### config.mk
export PLATFORM = asap7
export DESIGN_NAME = seg7_scan_driver_flat
export DESIGN_NICKNAME = d
export VERILOG_FILES = /design/src/rtl/seg7_scan_driver_pkg.sv /design/src/rtl/seg7_scan_driver_if.sv /design/src/rtl/seg7_scan_driver_hex_font.sv /design/src/rtl/seg7_scan_driver.sv /design/src/flat_wrapper.sv
export SDC_FILE = /design/constraint.sdc
export NUM_CORES = 1
export LEC_CHECK = 0
export ABC_CLOCK_PERIOD_IN_PS = 750
export BUFFER_PORTS_ARGS = -buffer_cell BUFx2_ASAP7_75t_R
export CAP_MARGIN = 20
export CORE_ASPECT_RATIO = 0.75
export CORE_MARGIN = 1.2
export CORE_UTILIZATION = 46
export CORNER = BC
export DETAILED_ROUTE_END_ITERATION = 16
export HOLD_SLACK_MARGIN = 8.0
export PLACE_DENSITY = 0.66
export SLEW_MARGIN = 20
export SYNTH_ARGS = -nofsm -noshare
export SYNTH_HDL_FRONTEND = slang
export SYNTH_HIERARCHICAL = 1
export SYNTH_MINIMUM_KEEP_SIZE = 0
export SYNTH_SLANG_ARGS = --single-unit
export TNS_END_PERCENT = 50
### constraint.sdc
# times in ps, capacitances in fF
create_clock -name clk -period 750 [get_ports clk]
set_clock_uncertainty 20 [all_clocks]
set_input_delay 150 -clock clk [delete_from_list [all_inputs] [get_ports clk]]
set_output_delay 150 -clock clk [all_outputs]
set_load 0.5 [all_outputs]
### src/rtl/seg7_scan_driver_pkg.sv
// Shared definitions for the scanned 7-segment driver.
//   HEX_FONT      : abcdefg patterns (bit 6 = a) indexed by nibble value
//   SEG_OFF       : segment pattern for a dark digit, before polarity
//   lz_blank_mask : per-digit leading-zero blank flags (up to 8 digits)
package seg7_pkg;

  localparam logic [6:0] SEG_OFF = 7'b0000000;

  // Entry 15 first so that HEX_FONT[n] is the glyph for nibble n.
  localparam logic [15:0][6:0] HEX_FONT = {
    7'b1000111,  // F
    7'b1001111,  // E
    7'b0111101,  // d
    7'b1001110,  // C
    7'b0011111,  // b
    7'b1110111,  // A
    7'b1111011,  // 9
    7'b1111111,  // 8
    7'b1110000,  // 7
    7'b1011111,  // 6
    7'b1011011,  // 5
    7'b0110011,  // 4
    7'b1111001,  // 3
    7'b1101101,  // 2
    7'b0110000,  // 1
    7'b1111110   // 0
  };

  // Bit k set when nibbles k..digits-1 are all zero (k > 0). Walks from
  // the most significant digit down, tracking an unbroken run of zeros.
  function automatic logic [7:0] lz_blank_mask(input logic [31:0] nibs,
                                               input int digits);
    logic [7:0] m;
    logic       zero_run;
    m        = '0;
    zero_run = 1'b1;
    for (int k = 7; k >= 1; k--) begin
      if (k < digits) begin
        zero_run = zero_run && (nibs[4*k +: 4] == 4'h0);
        m[k]     = zero_run;
      end
    end
    return m;
  endfunction

endpackage

### src/rtl/seg7_scan_driver_if.sv
// Register-side / pin-side bundle of the scanned display driver.
//   value_i/dp_i : frame to show, captured on load_i
//   load_i       : single-cycle capture strobe
//   enable_i     : display on
//   abcdefg_o, dp_o, digit_o : registered display pins
//   pending_o    : a captured frame is waiting for the frame boundary
interface seg7_scan_driver_if #(
  parameter int DIGITS = 4
) ();
  logic [DIGITS-1:0][3:0] value_i;
  logic [DIGITS-1:0]      dp_i;
  logic                   load_i;
  logic                   enable_i;
  logic [6:0]             abcdefg_o;
  logic                   dp_o;
  logic [DIGITS-1:0]      digit_o;
  logic                   pending_o;

  modport master (
    output value_i, dp_i, load_i, enable_i,
    input  abcdefg_o, dp_o, digit_o, pending_o
  );

  modport slave (
    input  value_i, dp_i, load_i, enable_i,
    output abcdefg_o, dp_o, digit_o, pending_o
  );
endinterface

### src/rtl/seg7_scan_driver_hex_font.sv
// Nibble to abcdefg decoder (active-high, bit 6 = a).
//   nibble : hex digit value
//   seg    : segment pattern
module seg7_hex_font
  import seg7_pkg::*;
(
  input  logic [3:0] nibble,
  output logic [6:0] seg
);
  assign seg = HEX_FONT[nibble];
endmodule

### src/rtl/seg7_scan_driver.sv
// Time-multiplexed driver for a DIGITS-wide common-segment 7-segment
// display. A shadow frame is loaded at any time and copied to the
// displayed frame only at a frame boundary (or at once while disabled),
// so a scan never mixes two values.
//   clk, rst_n : clock, asynchronous active-low reset
//   bus        : slave side of seg7_scan_driver_if (value/dp/load/enable
//                in, segment/dp/digit pins and pending flag out)
module seg7_scan_driver
  import seg7_pkg::*;
#(
  parameter int DIGITS         = 4,
  parameter int CLK_DIV        = 50000,
  parameter bit SEG_ACTIVE_LOW = 1'b0,
  parameter bit DIG_ACTIVE_LOW = 1'b1,
  parameter bit LZ_BLANK       = 1'b1
) (
  input logic               clk,
  input logic               rst_n,
  seg7_scan_driver_if.slave bus
);

  localparam int PW = (CLK_DIV > 1) ? $clog2(CLK_DIV) : 1;
  localparam int IW = (DIGITS > 1) ? $clog2(DIGITS) : 1;
  localparam logic [PW-1:0] PRESC_LAST = PW'(CLK_DIV - 1);
  localparam logic [IW-1:0] IDX_LAST   = IW'(DIGITS - 1);

  logic [PW-1:0]          presc;
  logic [IW-1:0]          idx;
  logic [DIGITS-1:0][3:0] shadow_val, disp_val;
  logic [DIGITS-1:0]      shadow_dp, disp_dp;
  logic                   pending;

  logic slot_end, frame_wrap, commit;

  assign slot_end   = bus.enable_i && (presc == PRESC_LAST);
  assign frame_wrap = slot_end && (idx == IDX_LAST);
  // While disabled there is no scan to tear, so a pending frame goes
  // straight through.
  assign commit     = pending && (frame_wrap || !bus.enable_i);

  // Prescaler and digit index.
  always_ff @(posedge clk or negedge rst_n) begin
    if (!rst_n) begin
      presc <= '0;
      idx   <= '0;
    end else if (!bus.enable_i) begin
      presc <= '0;
      idx   <= '0;
    end else if (slot_end) begin
      presc <= '0;
      idx   <= (idx == IDX_LAST) ? '0 : idx + IW'(1);
    end else begin
      presc <= presc + PW'(1);
    end
  end

  // Shadow / display frames. On a load that lands on a commit the
  // display takes the old shadow and the new value stays pending.
  always_ff @(posedge clk or negedge rst_n) begin
    if (!rst_n) begin
      shadow_val <= '0;
      shadow_dp  <= '0;
      disp_val   <= '0;
      disp_dp    <= '0;
      pending    <= 1'b0;
    end else begin
      if (commit) begin
        disp_val <= shadow_val;
        disp_dp  <= shadow_dp;
      end
      if (bus.load_i) begin
        shadow_val <= bus.value_i;
        shadow_dp  <= bus.dp_i;
      end
      if (bus.load_i)  pending <= 1'b1;
      else if (commit) pending <= 1'b0;
    end
  end

  // Single shared decoder: only the scanned digit needs a glyph.
  logic [3:0] cur_nib;
  logic [6:0] cur_seg;
  logic [7:0] lz_full;

  assign cur_nib = disp_val[idx];
  assign lz_full = lz_blank_mask(32'(disp_val), DIGITS);

  seg7_hex_font u_font (
    .nibble (cur_nib),
    .seg    (cur_seg)
  );

  logic              show, blank;
  logic [6:0]        seg_nxt;
  logic              dp_nxt;
  logic [DIGITS-1:0] dig_nxt;

  // presc == 0 is the anti-ghost gap: everything dark for one cycle
  // while the digit enable changes over.
  always_comb begin
    show    = bus.enable_i && (presc != '0);
    blank   = LZ_BLANK && lz_full[3'(idx)];
    seg_nxt = SEG_OFF;
    dp_nxt  = 1'b0;
    dig_nxt = '0;
    if (show) begin
      seg_nxt = blank ? SEG_OFF : cur_seg;
      dp_nxt  = disp_dp[idx];
      dig_nxt = DIGITS'(1) << idx;
    end
  end

  logic [6:0]        seg_q;
  logic              dp_q;
  logic [DIGITS-1:0] dig_q;

  // Polarity applied here so reset lands on the inactive pin levels.
  always_ff @(posedge clk or negedge rst_n) begin
    if (!rst_n) begin
      seg_q <= {7{SEG_ACTIVE_LOW}};
      dp_q  <= SEG_ACTIVE_LOW;
      dig_q <= {DIGITS{DIG_ACTIVE_LOW}};
    end else begin
      seg_q <= seg_nxt ^ {7{SEG_ACTIVE_LOW}};
      dp_q  <= dp_nxt ^ SEG_ACTIVE_LOW;
      dig_q <= dig_nxt ^ {DIGITS{DIG_ACTIVE_LOW}};
    end
  end

  assign bus.abcdefg_o = seg_q;
  assign bus.dp_o      = dp_q;
  assign bus.digit_o   = dig_q;
  assign bus.pending_o = pending;

endmodule
### src/flat_wrapper.sv
// flat-port wrapper written by rule: the top's interface ports become plain ports
module seg7_scan_driver_flat import seg7_pkg::*;
#(
  parameter int DIGITS         = 4,
  parameter int CLK_DIV        = 50000,
  parameter bit SEG_ACTIVE_LOW = 1'b0,
  parameter bit DIG_ACTIVE_LOW = 1'b1,
  parameter bit LZ_BLANK       = 1'b1
)
  (clk, rst_n, bus_value_i, bus_dp_i, bus_load_i, bus_enable_i, bus_abcdefg_o, bus_dp_o, bus_digit_o, bus_pending_o);
  seg7_scan_driver_if #(.DIGITS(DIGITS)) bus_i ();
  input logic clk;
  input logic rst_n;
  input wire logic [$bits(bus_i.value_i)-1:0] bus_value_i;
  input wire logic [$bits(bus_i.dp_i)-1:0] bus_dp_i;
  input wire logic [$bits(bus_i.load_i)-1:0] bus_load_i;
  input wire logic [$bits(bus_i.enable_i)-1:0] bus_enable_i;
  output wire logic [$bits(bus_i.abcdefg_o)-1:0] bus_abcdefg_o;
  output wire logic [$bits(bus_i.dp_o)-1:0] bus_dp_o;
  output wire logic [$bits(bus_i.digit_o)-1:0] bus_digit_o;
  output wire logic [$bits(bus_i.pending_o)-1:0] bus_pending_o;
  assign bus_i.value_i = bus_value_i;
  assign bus_i.dp_i = bus_dp_i;
  assign bus_i.load_i = bus_load_i;
  assign bus_i.enable_i = bus_enable_i;
  assign bus_abcdefg_o = bus_i.abcdefg_o;
  assign bus_dp_o = bus_i.dp_o;
  assign bus_digit_o = bus_i.digit_o;
  assign bus_pending_o = bus_i.pending_o;
  seg7_scan_driver #(.DIGITS(DIGITS), .CLK_DIV(CLK_DIV), .SEG_ACTIVE_LOW(SEG_ACTIVE_LOW), .DIG_ACTIVE_LOW(DIG_ACTIVE_LOW), .LZ_BLANK(LZ_BLANK)) u_core (.clk(clk), .rst_n(rst_n), .bus(bus_i));
endmodule
==> results by group, run 1 <==
Outcome
  – Outcome: completed

Die
  – Initial Util: between 40% and 50%
  – DIE AREA: about 170 µm²
  – Die Span Y: approximately 12 µm
  – IO Pins: 37
  – Die width: about 15 µm
  – Core area: about 110 µm²
  – FP Rows: 33

Synthesis
  – Sequential share of the synthesized area: 50.97%
  – Cell Area, Synth: 52.81 µm²
  – Count of cell types in the netlist: 33
  – Yosys reg bits: 71
  – Async SR Flop Fraction: 100.0%
  – Mapped Cells: 341
  – Compound-Gate Fraction of Synth Area: about a fifth
  – Synth area leader: DFFASRHQNx1
  – Largest family of logic cells by synthesized area: simple AND/OR/NAND/NOR gates
  – Ys Warns: 34
  – Top-area cell type share of the netlist area: approximately half
  – Most frequent cell after synthesis: DFFASRHQNx1
  – Largest cells by area after synthesis: DFFASRHQNx1 51%, AOI22x1 5.5%, AO21x1 4.8%
  – Dominant synthesized flop cell: DFFASRHQNx1
  – Avg Cell Area, Syn: around 0.15 µm²
  – Top cells by count, synth: 71 x DFFASRHQNx1, 29 x AO21x1, 28 x INVx1, 26 x AND2x2, 22 x AND3x1
  – Xor and xnor area share after synthesis: less than 1%
  – Simple-Gate Fraction of Synth Area: 23.14%
  – Adder-Cell Fraction of Synth Area: 0.2485%

Detailed routing
  – Total number of vias: roughly 3400
  – WL/cell: 1.755 µm
  – Vias per inst: between 6 and 7
  – DR pass1 iterations: 3
  – DR DRC count: 0
  – Antenna-violating nets left: 0
  – Starting DRT DRC Count: between 90 and 100
  – Final WL: ~900 µm

Global route
  – Remaining global-route overflow: 0
  – Vias in the first global route: ~3100
  – First-pass GRT wire length: 1478 µm
  – GR Layer Usage M4: under 10%
  – Global routing usage on M2: 16.80%
  – GRT Max-Usage Layer: M2
  – M3 Use GR: 11.09%
  – Largest net degree at the start of global routing: slightly above 70
  – GR Util All Layers: 6.633%

CTS
  – Clock Path Buffers: 2
  – Setup repair bufs after CTS: 0
  – Root buf cell: BUFx4
  – Hold buffers post-CTS: 0
  – Worst-Skew Late Latency: between 40 and 50 ps
  – Post_cts resized: 0
  – TritonCTS clock tree: done
  – H-tree levels: 3
  – CTS Sinks: between 70 and 80
  – Num CTS Buffers: 9
  – CTS clk-pin slew, worst paths: roughly 17 ps

Power
  – Static leakage: approximately 0.029 µW
  – Peak VDD IR: roughly 0.0011 V
  – P per Cell Area: ~5000 nW/µm²

Min path
  – Hold/Removal Path Class: reg -> reg

STA
  – Slew Limit Fails: 0
  – Final period utilization: between 40 and 50%
  – RSZ-0062 raised after global routing: no
  – Period minus WS final: around 340 ps
  – Slew HR: 40.10%
  – Fmax: about 3 GHz
  – Worst slew pin tran: approximately 190 ps
  – Hold Fails Final Rpt: 0
  – Final setup vio count: 0
  – Setup TNS: 0 ps

Cells and area
  – Fin area: between 60 and 70 µm²
  – Layout Cells excl Fill: 510
  – N_diodes: 0
  – Area delta synth->final: 15.54%
  – Net count, final: approximately 460
  – Post-layout util: between 50% and 60%
  – Share of layout cells above drive strength 1: between 20% and 30%

Worst setup path
  – WP data arrival: 348 ps
  – Critical-path cell list: INVx1 -> AOI21x1 -> AO21x1 -> XOR2x2 -> OR3x1 -> OA211x2 -> AND3x1
  – Startpoint types: flop
  – Setup crit end kind: flop
  – Slowest cell on crit path: DFFASRHQNx1
  – CP Data Required Time: 763 ps
  – CP Class: reg -> reg
  – Critical path's largest stage delay: 98 ps
  – CP max FO: 22

Job
  – Max-cap viol count: 0

Placed design
  – Gpl congestion: around 0.54
  – HPWL Detailed: around 600 µm
  – Port Buffer Count: 36
  – Placed cells: around 500
  – Area after DPL: 58.58 µm²
[cells by family after synthesis]
| family | after synthesis |
|---|---|
| flip-flops | 71 |
| AO/OA/AOI/OAI | 86 |
| AND/OR/NAND/NOR | 128 |
| buffers and inverters | 51 |
| adder cells (fa/ha/maj) | 1 |
| XOR/XNOR | 3 |
| other | 1 |
[cell type report]
cell class,count,area (µm²)
repair buffers,38,3.266
well taps,66,1.925
tie cells,71,3.106
clock inverters,2,0.1458
multi-input cells,218,22.67
fillers,613,48.68
flip-flops and latches,71,26.91
clock buffers,14,1.648
inverters,30,1.341
[sequential cells by signal (all words and copies together), names as in the netlist]
signal	flops
u_core/disp_dp	4
u_core/presc	16
u_core/idx	2
u_core/shadow_val	16
u_core/bus.pending_o	1
u_core/bus.abcdefg_o	7
u_core/bus.digit_o	4
u_core/shadow_dp	4
u_core/bus.dp_o	1
u_core/disp_val	16
[metrics by stage]
stage               power, µW  worst slack (ps)  hold WS (ps)
floorplan               191.7             484.7         17.51
global placement        201.9             371.3         19.67
detailed placement      202.5             367.8         19.20
CTS                     305.0             415.4         17.77
global route            314.5             401.2         18.64
finish                  304.5             414.6         17.78
[power by group]
group          total, µW  internal [µW]  switching (µW)
Combinational       66.7           34.3            32.4
Clock                104           54.1            49.6
Sequential           134            123            10.9
Total                304            212            92.9
[cell usage in the layout, fill, tap and decap left out, types with 3 or more instances in the layout]
master       synthesis  final
AO21x1              29     29
NAND2x1             18     18
AND2x2              26     26
OR2x2                6      6
TIEHIx1              1     71
AND3x1              22     22
AND4x1               7      7
AOI21x1              4      4
OA211x2             13     13
OR4x2                4      4
XOR2x2               3      3
BUFx2               16     38
OR5x1                4      4
NOR2x1              21     21
AOI22x1             20     20
BUFx4                0      9
NAND3x1              4      4
OR4x1                3      3
OA21x2               9      9
OAI21x1              8      8
INVx1               28     28
DFFASRHQNx1         71     71
OR3x1                7      7
[routing by layer]
metal,wire [µm],vias to the layer above
M1,-,1301
M4,79,28
M2,389,1908
M5,31,0
M3,394,140
M6,0,0
M7,0,-
[worst max-delay path, delay by kind of cell, from the launching register on]
kind / cells / cell delay [ps]
xor+xnor: 1 / 34
compound gates: 3 / 78
buf+inv: 1 / 59
simple gates: 2 / 29
flops: 1 / 98
[worst paths after layout]
path / startpoint / slack, ps / depth (start not counted) / to
setup reg to reg: u_core/idx[0] / 415 / 7 / u_core/bus.abcdefg_o[6]
setup / recovery: u_core/idx[0] / 415 / 7 / u_core/bus.abcdefg_o[6]
min in group asynchronous: rst_n / 90 / 1 / u_core/presc[8]
max in group asynchronous: rst_n / 527 / 3 / u_core/bus.digit_o[1]
hold reg to reg: u_core/shadow_val[2] / 18 / 1 / u_core/disp_val[2]
hold / removal: u_core/shadow_val[2] / 18 / 1 / u_core/disp_val[2]
Power figures use the tool's default switching activity.
==> run 2, diff against run 1 <==
--- a/config.mk
+++ b/config.mk
@@ -5,7 +5,7 @@
 export SDC_FILE = /design/constraint.sdc
 export NUM_CORES = 1
 export LEC_CHECK = 0
-export ABC_CLOCK_PERIOD_IN_PS = 750
+export ABC_CLOCK_PERIOD_IN_PS = 321
 export BUFFER_PORTS_ARGS = -buffer_cell BUFx2_ASAP7_75t_R
 export CAP_MARGIN = 20
 export CORE_ASPECT_RATIO = 0.75
==> constraint.sdc (replaced) <==
# times in ps, capacitances in fF
create_clock -name clk -period 321 [get_ports clk]
set_clock_uncertainty 20 [all_clocks]
set_input_delay 64.2 -clock clk [delete_from_list [all_inputs] [get_ports clk]]
set_output_delay 64.2 -clock clk [all_outputs]
set_load 0.5 [all_outputs]
==> results by group, run 2 (synthesis gave the netlist of run 1 again) <==
Min path
  – Hold/Removal Path Class: in -> reg
  – Hold depth: 2
  – Hold_sp: bus_value_i[8]
  – Endpoint, Worst Hold: u_core/shadow_val[8]

Placed design
  – HPWL Detailed: 653.5 µm
  – Port Buffer Count: 36
  – Gpl congestion: 0.5575
  – Placed cells: 500

Cells and area
  – Top Registers: u_core/disp_val: 16 flops, u_core/presc: 16 flops, u_core/shadow_val: 16 flops
  – Area delta synth->final: 18.28%
  – Most frequent cells in the layout: 71 x DFFASRHQNx1, 71 x TIEHIx1, 56 x BUFx2
  – Share of layout cells above drive strength 1: between 30% and 40%
  – N_diodes: 0
  – Layout Cells excl Fill: 535
  – Net count, final: 488

Outcome
  – Outcome: completed

CTS
  – Clock Path Buffers: 2
  – TritonCTS clock tree: done
  – CTS Sinks: 71
  – Worst-Skew Late Latency: about 47 ps
  – CTS clk-pin slew, worst paths: 17 ps
  – Num CTS Buffers: 9
  – H-tree levels: 3
  – Root buf cell: BUFx4
  – Post_cts resized: 0

Worst setup path
  – CP max FO: 11
  – R2R depth: 8
  – Critical path's largest stage delay: 44 ps
  – Critical path buffers and inverters: 2
  – WP data arrival: 282 ps
  – RR Endpoint: u_core/bus.abcdefg_o[6]
  – Setup crit end kind: flop
  – Startpoint types: flop
  – Slowest cell on crit path: DFFASRHQNx1
  – R2r startpoint: u_core/idx[0]
  – CP delay by family, top: compound AO/OA/AOI/OAI gates
  – Levels on crit path: 8
  – CP Data Required Time: around 330 ps
  – CP Class: reg -> reg
  – Critical-path cell list: BUFx3 -> INVx1 -> AOI21x1 -> AO21x1 -> XOR2x2 -> OR3x1 -> OA211x2 -> AND3x1
  – Reg2Reg Setup Slack: between 50 and 60 ps

Job
  – Max-cap viol count: 0

Detailed routing
  – Antenna-violating nets left: 0
  – WL/cell: 1.738 µm
  – Final WL: 930 µm
  – Vias per inst: 6.583
  – Starting DRT DRC Count: between 50 and 60
  – Total number of vias: 3522
  – DR pass1 iterations: 3
  – DR DRC count: 0

STA
  – Slew Limit Fails: 0
  – Setup TNS: 0 ps
  – Period minus WS final: around 270 ps
  – Final period utilization: 83.98%
  – RSZ-0062 raised after global routing: no
  – Slew HR: between 50% and 60%
  – Final setup vio count: 0
  – Fmax: approximately 3.7 GHz
  – Hold Fails Final Rpt: 0
  – Worst slew pin tran: about 140 ps

Global route
  – GR Util All Layers: just under 7%
  – Vias in the first global route: between 3000 and 4000
  – Remaining global-route overflow: 0
  – Largest net degree at the start of global routing: 40
  – First-pass GRT wire length: between 1500 and 2000 µm

Power
  – P per Cell Area: 11320 nW/µm²
  – Peak VDD IR: ~0.0027 V
  – Static leakage: approximately 0.030 µW

Die
  – FP Rows: 33
  – Core area: between 100 and 150 µm²
  – IO Pins: 37
  – Die Span Y: approximately 12 µm
  – Initial Util: 48.14%
  – DIE AREA: 172.5 µm²
  – Die width: around 15 µm
-- run 2: per-stage QoR --
stage / cell area (µm²) / hold slack [ps] / utilization [%] / worst slack, ps / power (µW)
5_1_grt: 62.46 / 8.102 / 56.94 / 43.53 / 730.5
4_1_cts: 62.46 / 9.296 / 56.94 / 51.51 / 710.6
3_3_place_gp: 59.34 / 19.42 / 54.09 / 60.33 / 472.2
3_5_place_dp: 59.34 / 19.19 / 54.09 / 55.01 / 473.8
6_report: 62.46 / 10.78 / 56.94 / 51.41 / 707.0
2_1_floorplan: 55.87 / 17.51 / - / 68.39 / 448.0
-- run 2: repair_timing --
action | CTS | global route
hold buffers | 19 | 0
endpoints found under the hold margin | 19 | 0
setup buffers | 0 | 0
-- run 2: routing by layer --
metal	track usage [%]	routed length (µm)	vias to the layer above
M1	-	-	1351
M2	17.20	405	1975
M6	0	0	0
M5	2.291	31	0
M3	11.66	410	168
M7	0	0	-
M4	2.568	82	28
-- run 2: power by group --
part / internal (µW) / total (µW) / switching (µW) / leakage [µW]
Sequential: 288 / 314 / 25.9 / 0.00807
Clock: 113 / 234 / 121 / 0.00135
Combinational: 81.4 / 159 / 77.9 / 0.0202
Total: 482 / 707 / 225 / 0.0296
-- run 2: how the worst max path moves through the flow --
stage                  startpoint                 endpoint  slack, ps
finish              u_core/idx[0]  u_core/bus.abcdefg_o[6]         51
global route        u_core/idx[0]  u_core/bus.abcdefg_o[6]         44
CTS                 u_core/idx[0]  u_core/bus.abcdefg_o[6]         52
detailed placement  u_core/idx[0]  u_core/bus.abcdefg_o[6]         55
global placement    u_core/idx[0]  u_core/bus.abcdefg_o[6]         60
floorplan           u_core/idx[1]  u_core/bus.abcdefg_o[6]         68
-- run 2: cell type report --
type,instances,area (µm²)
Fill cell,582,47.24
Sequential cell,71,26.91
Multi-Input combinational cell,218,22.67
Timing Repair Buffer,63,4.768
Tie cell,71,3.106
Tap cell,66,1.925
Clock buffer,12,1.400
Inverter,30,1.341
Clock inverter,4,0.3353
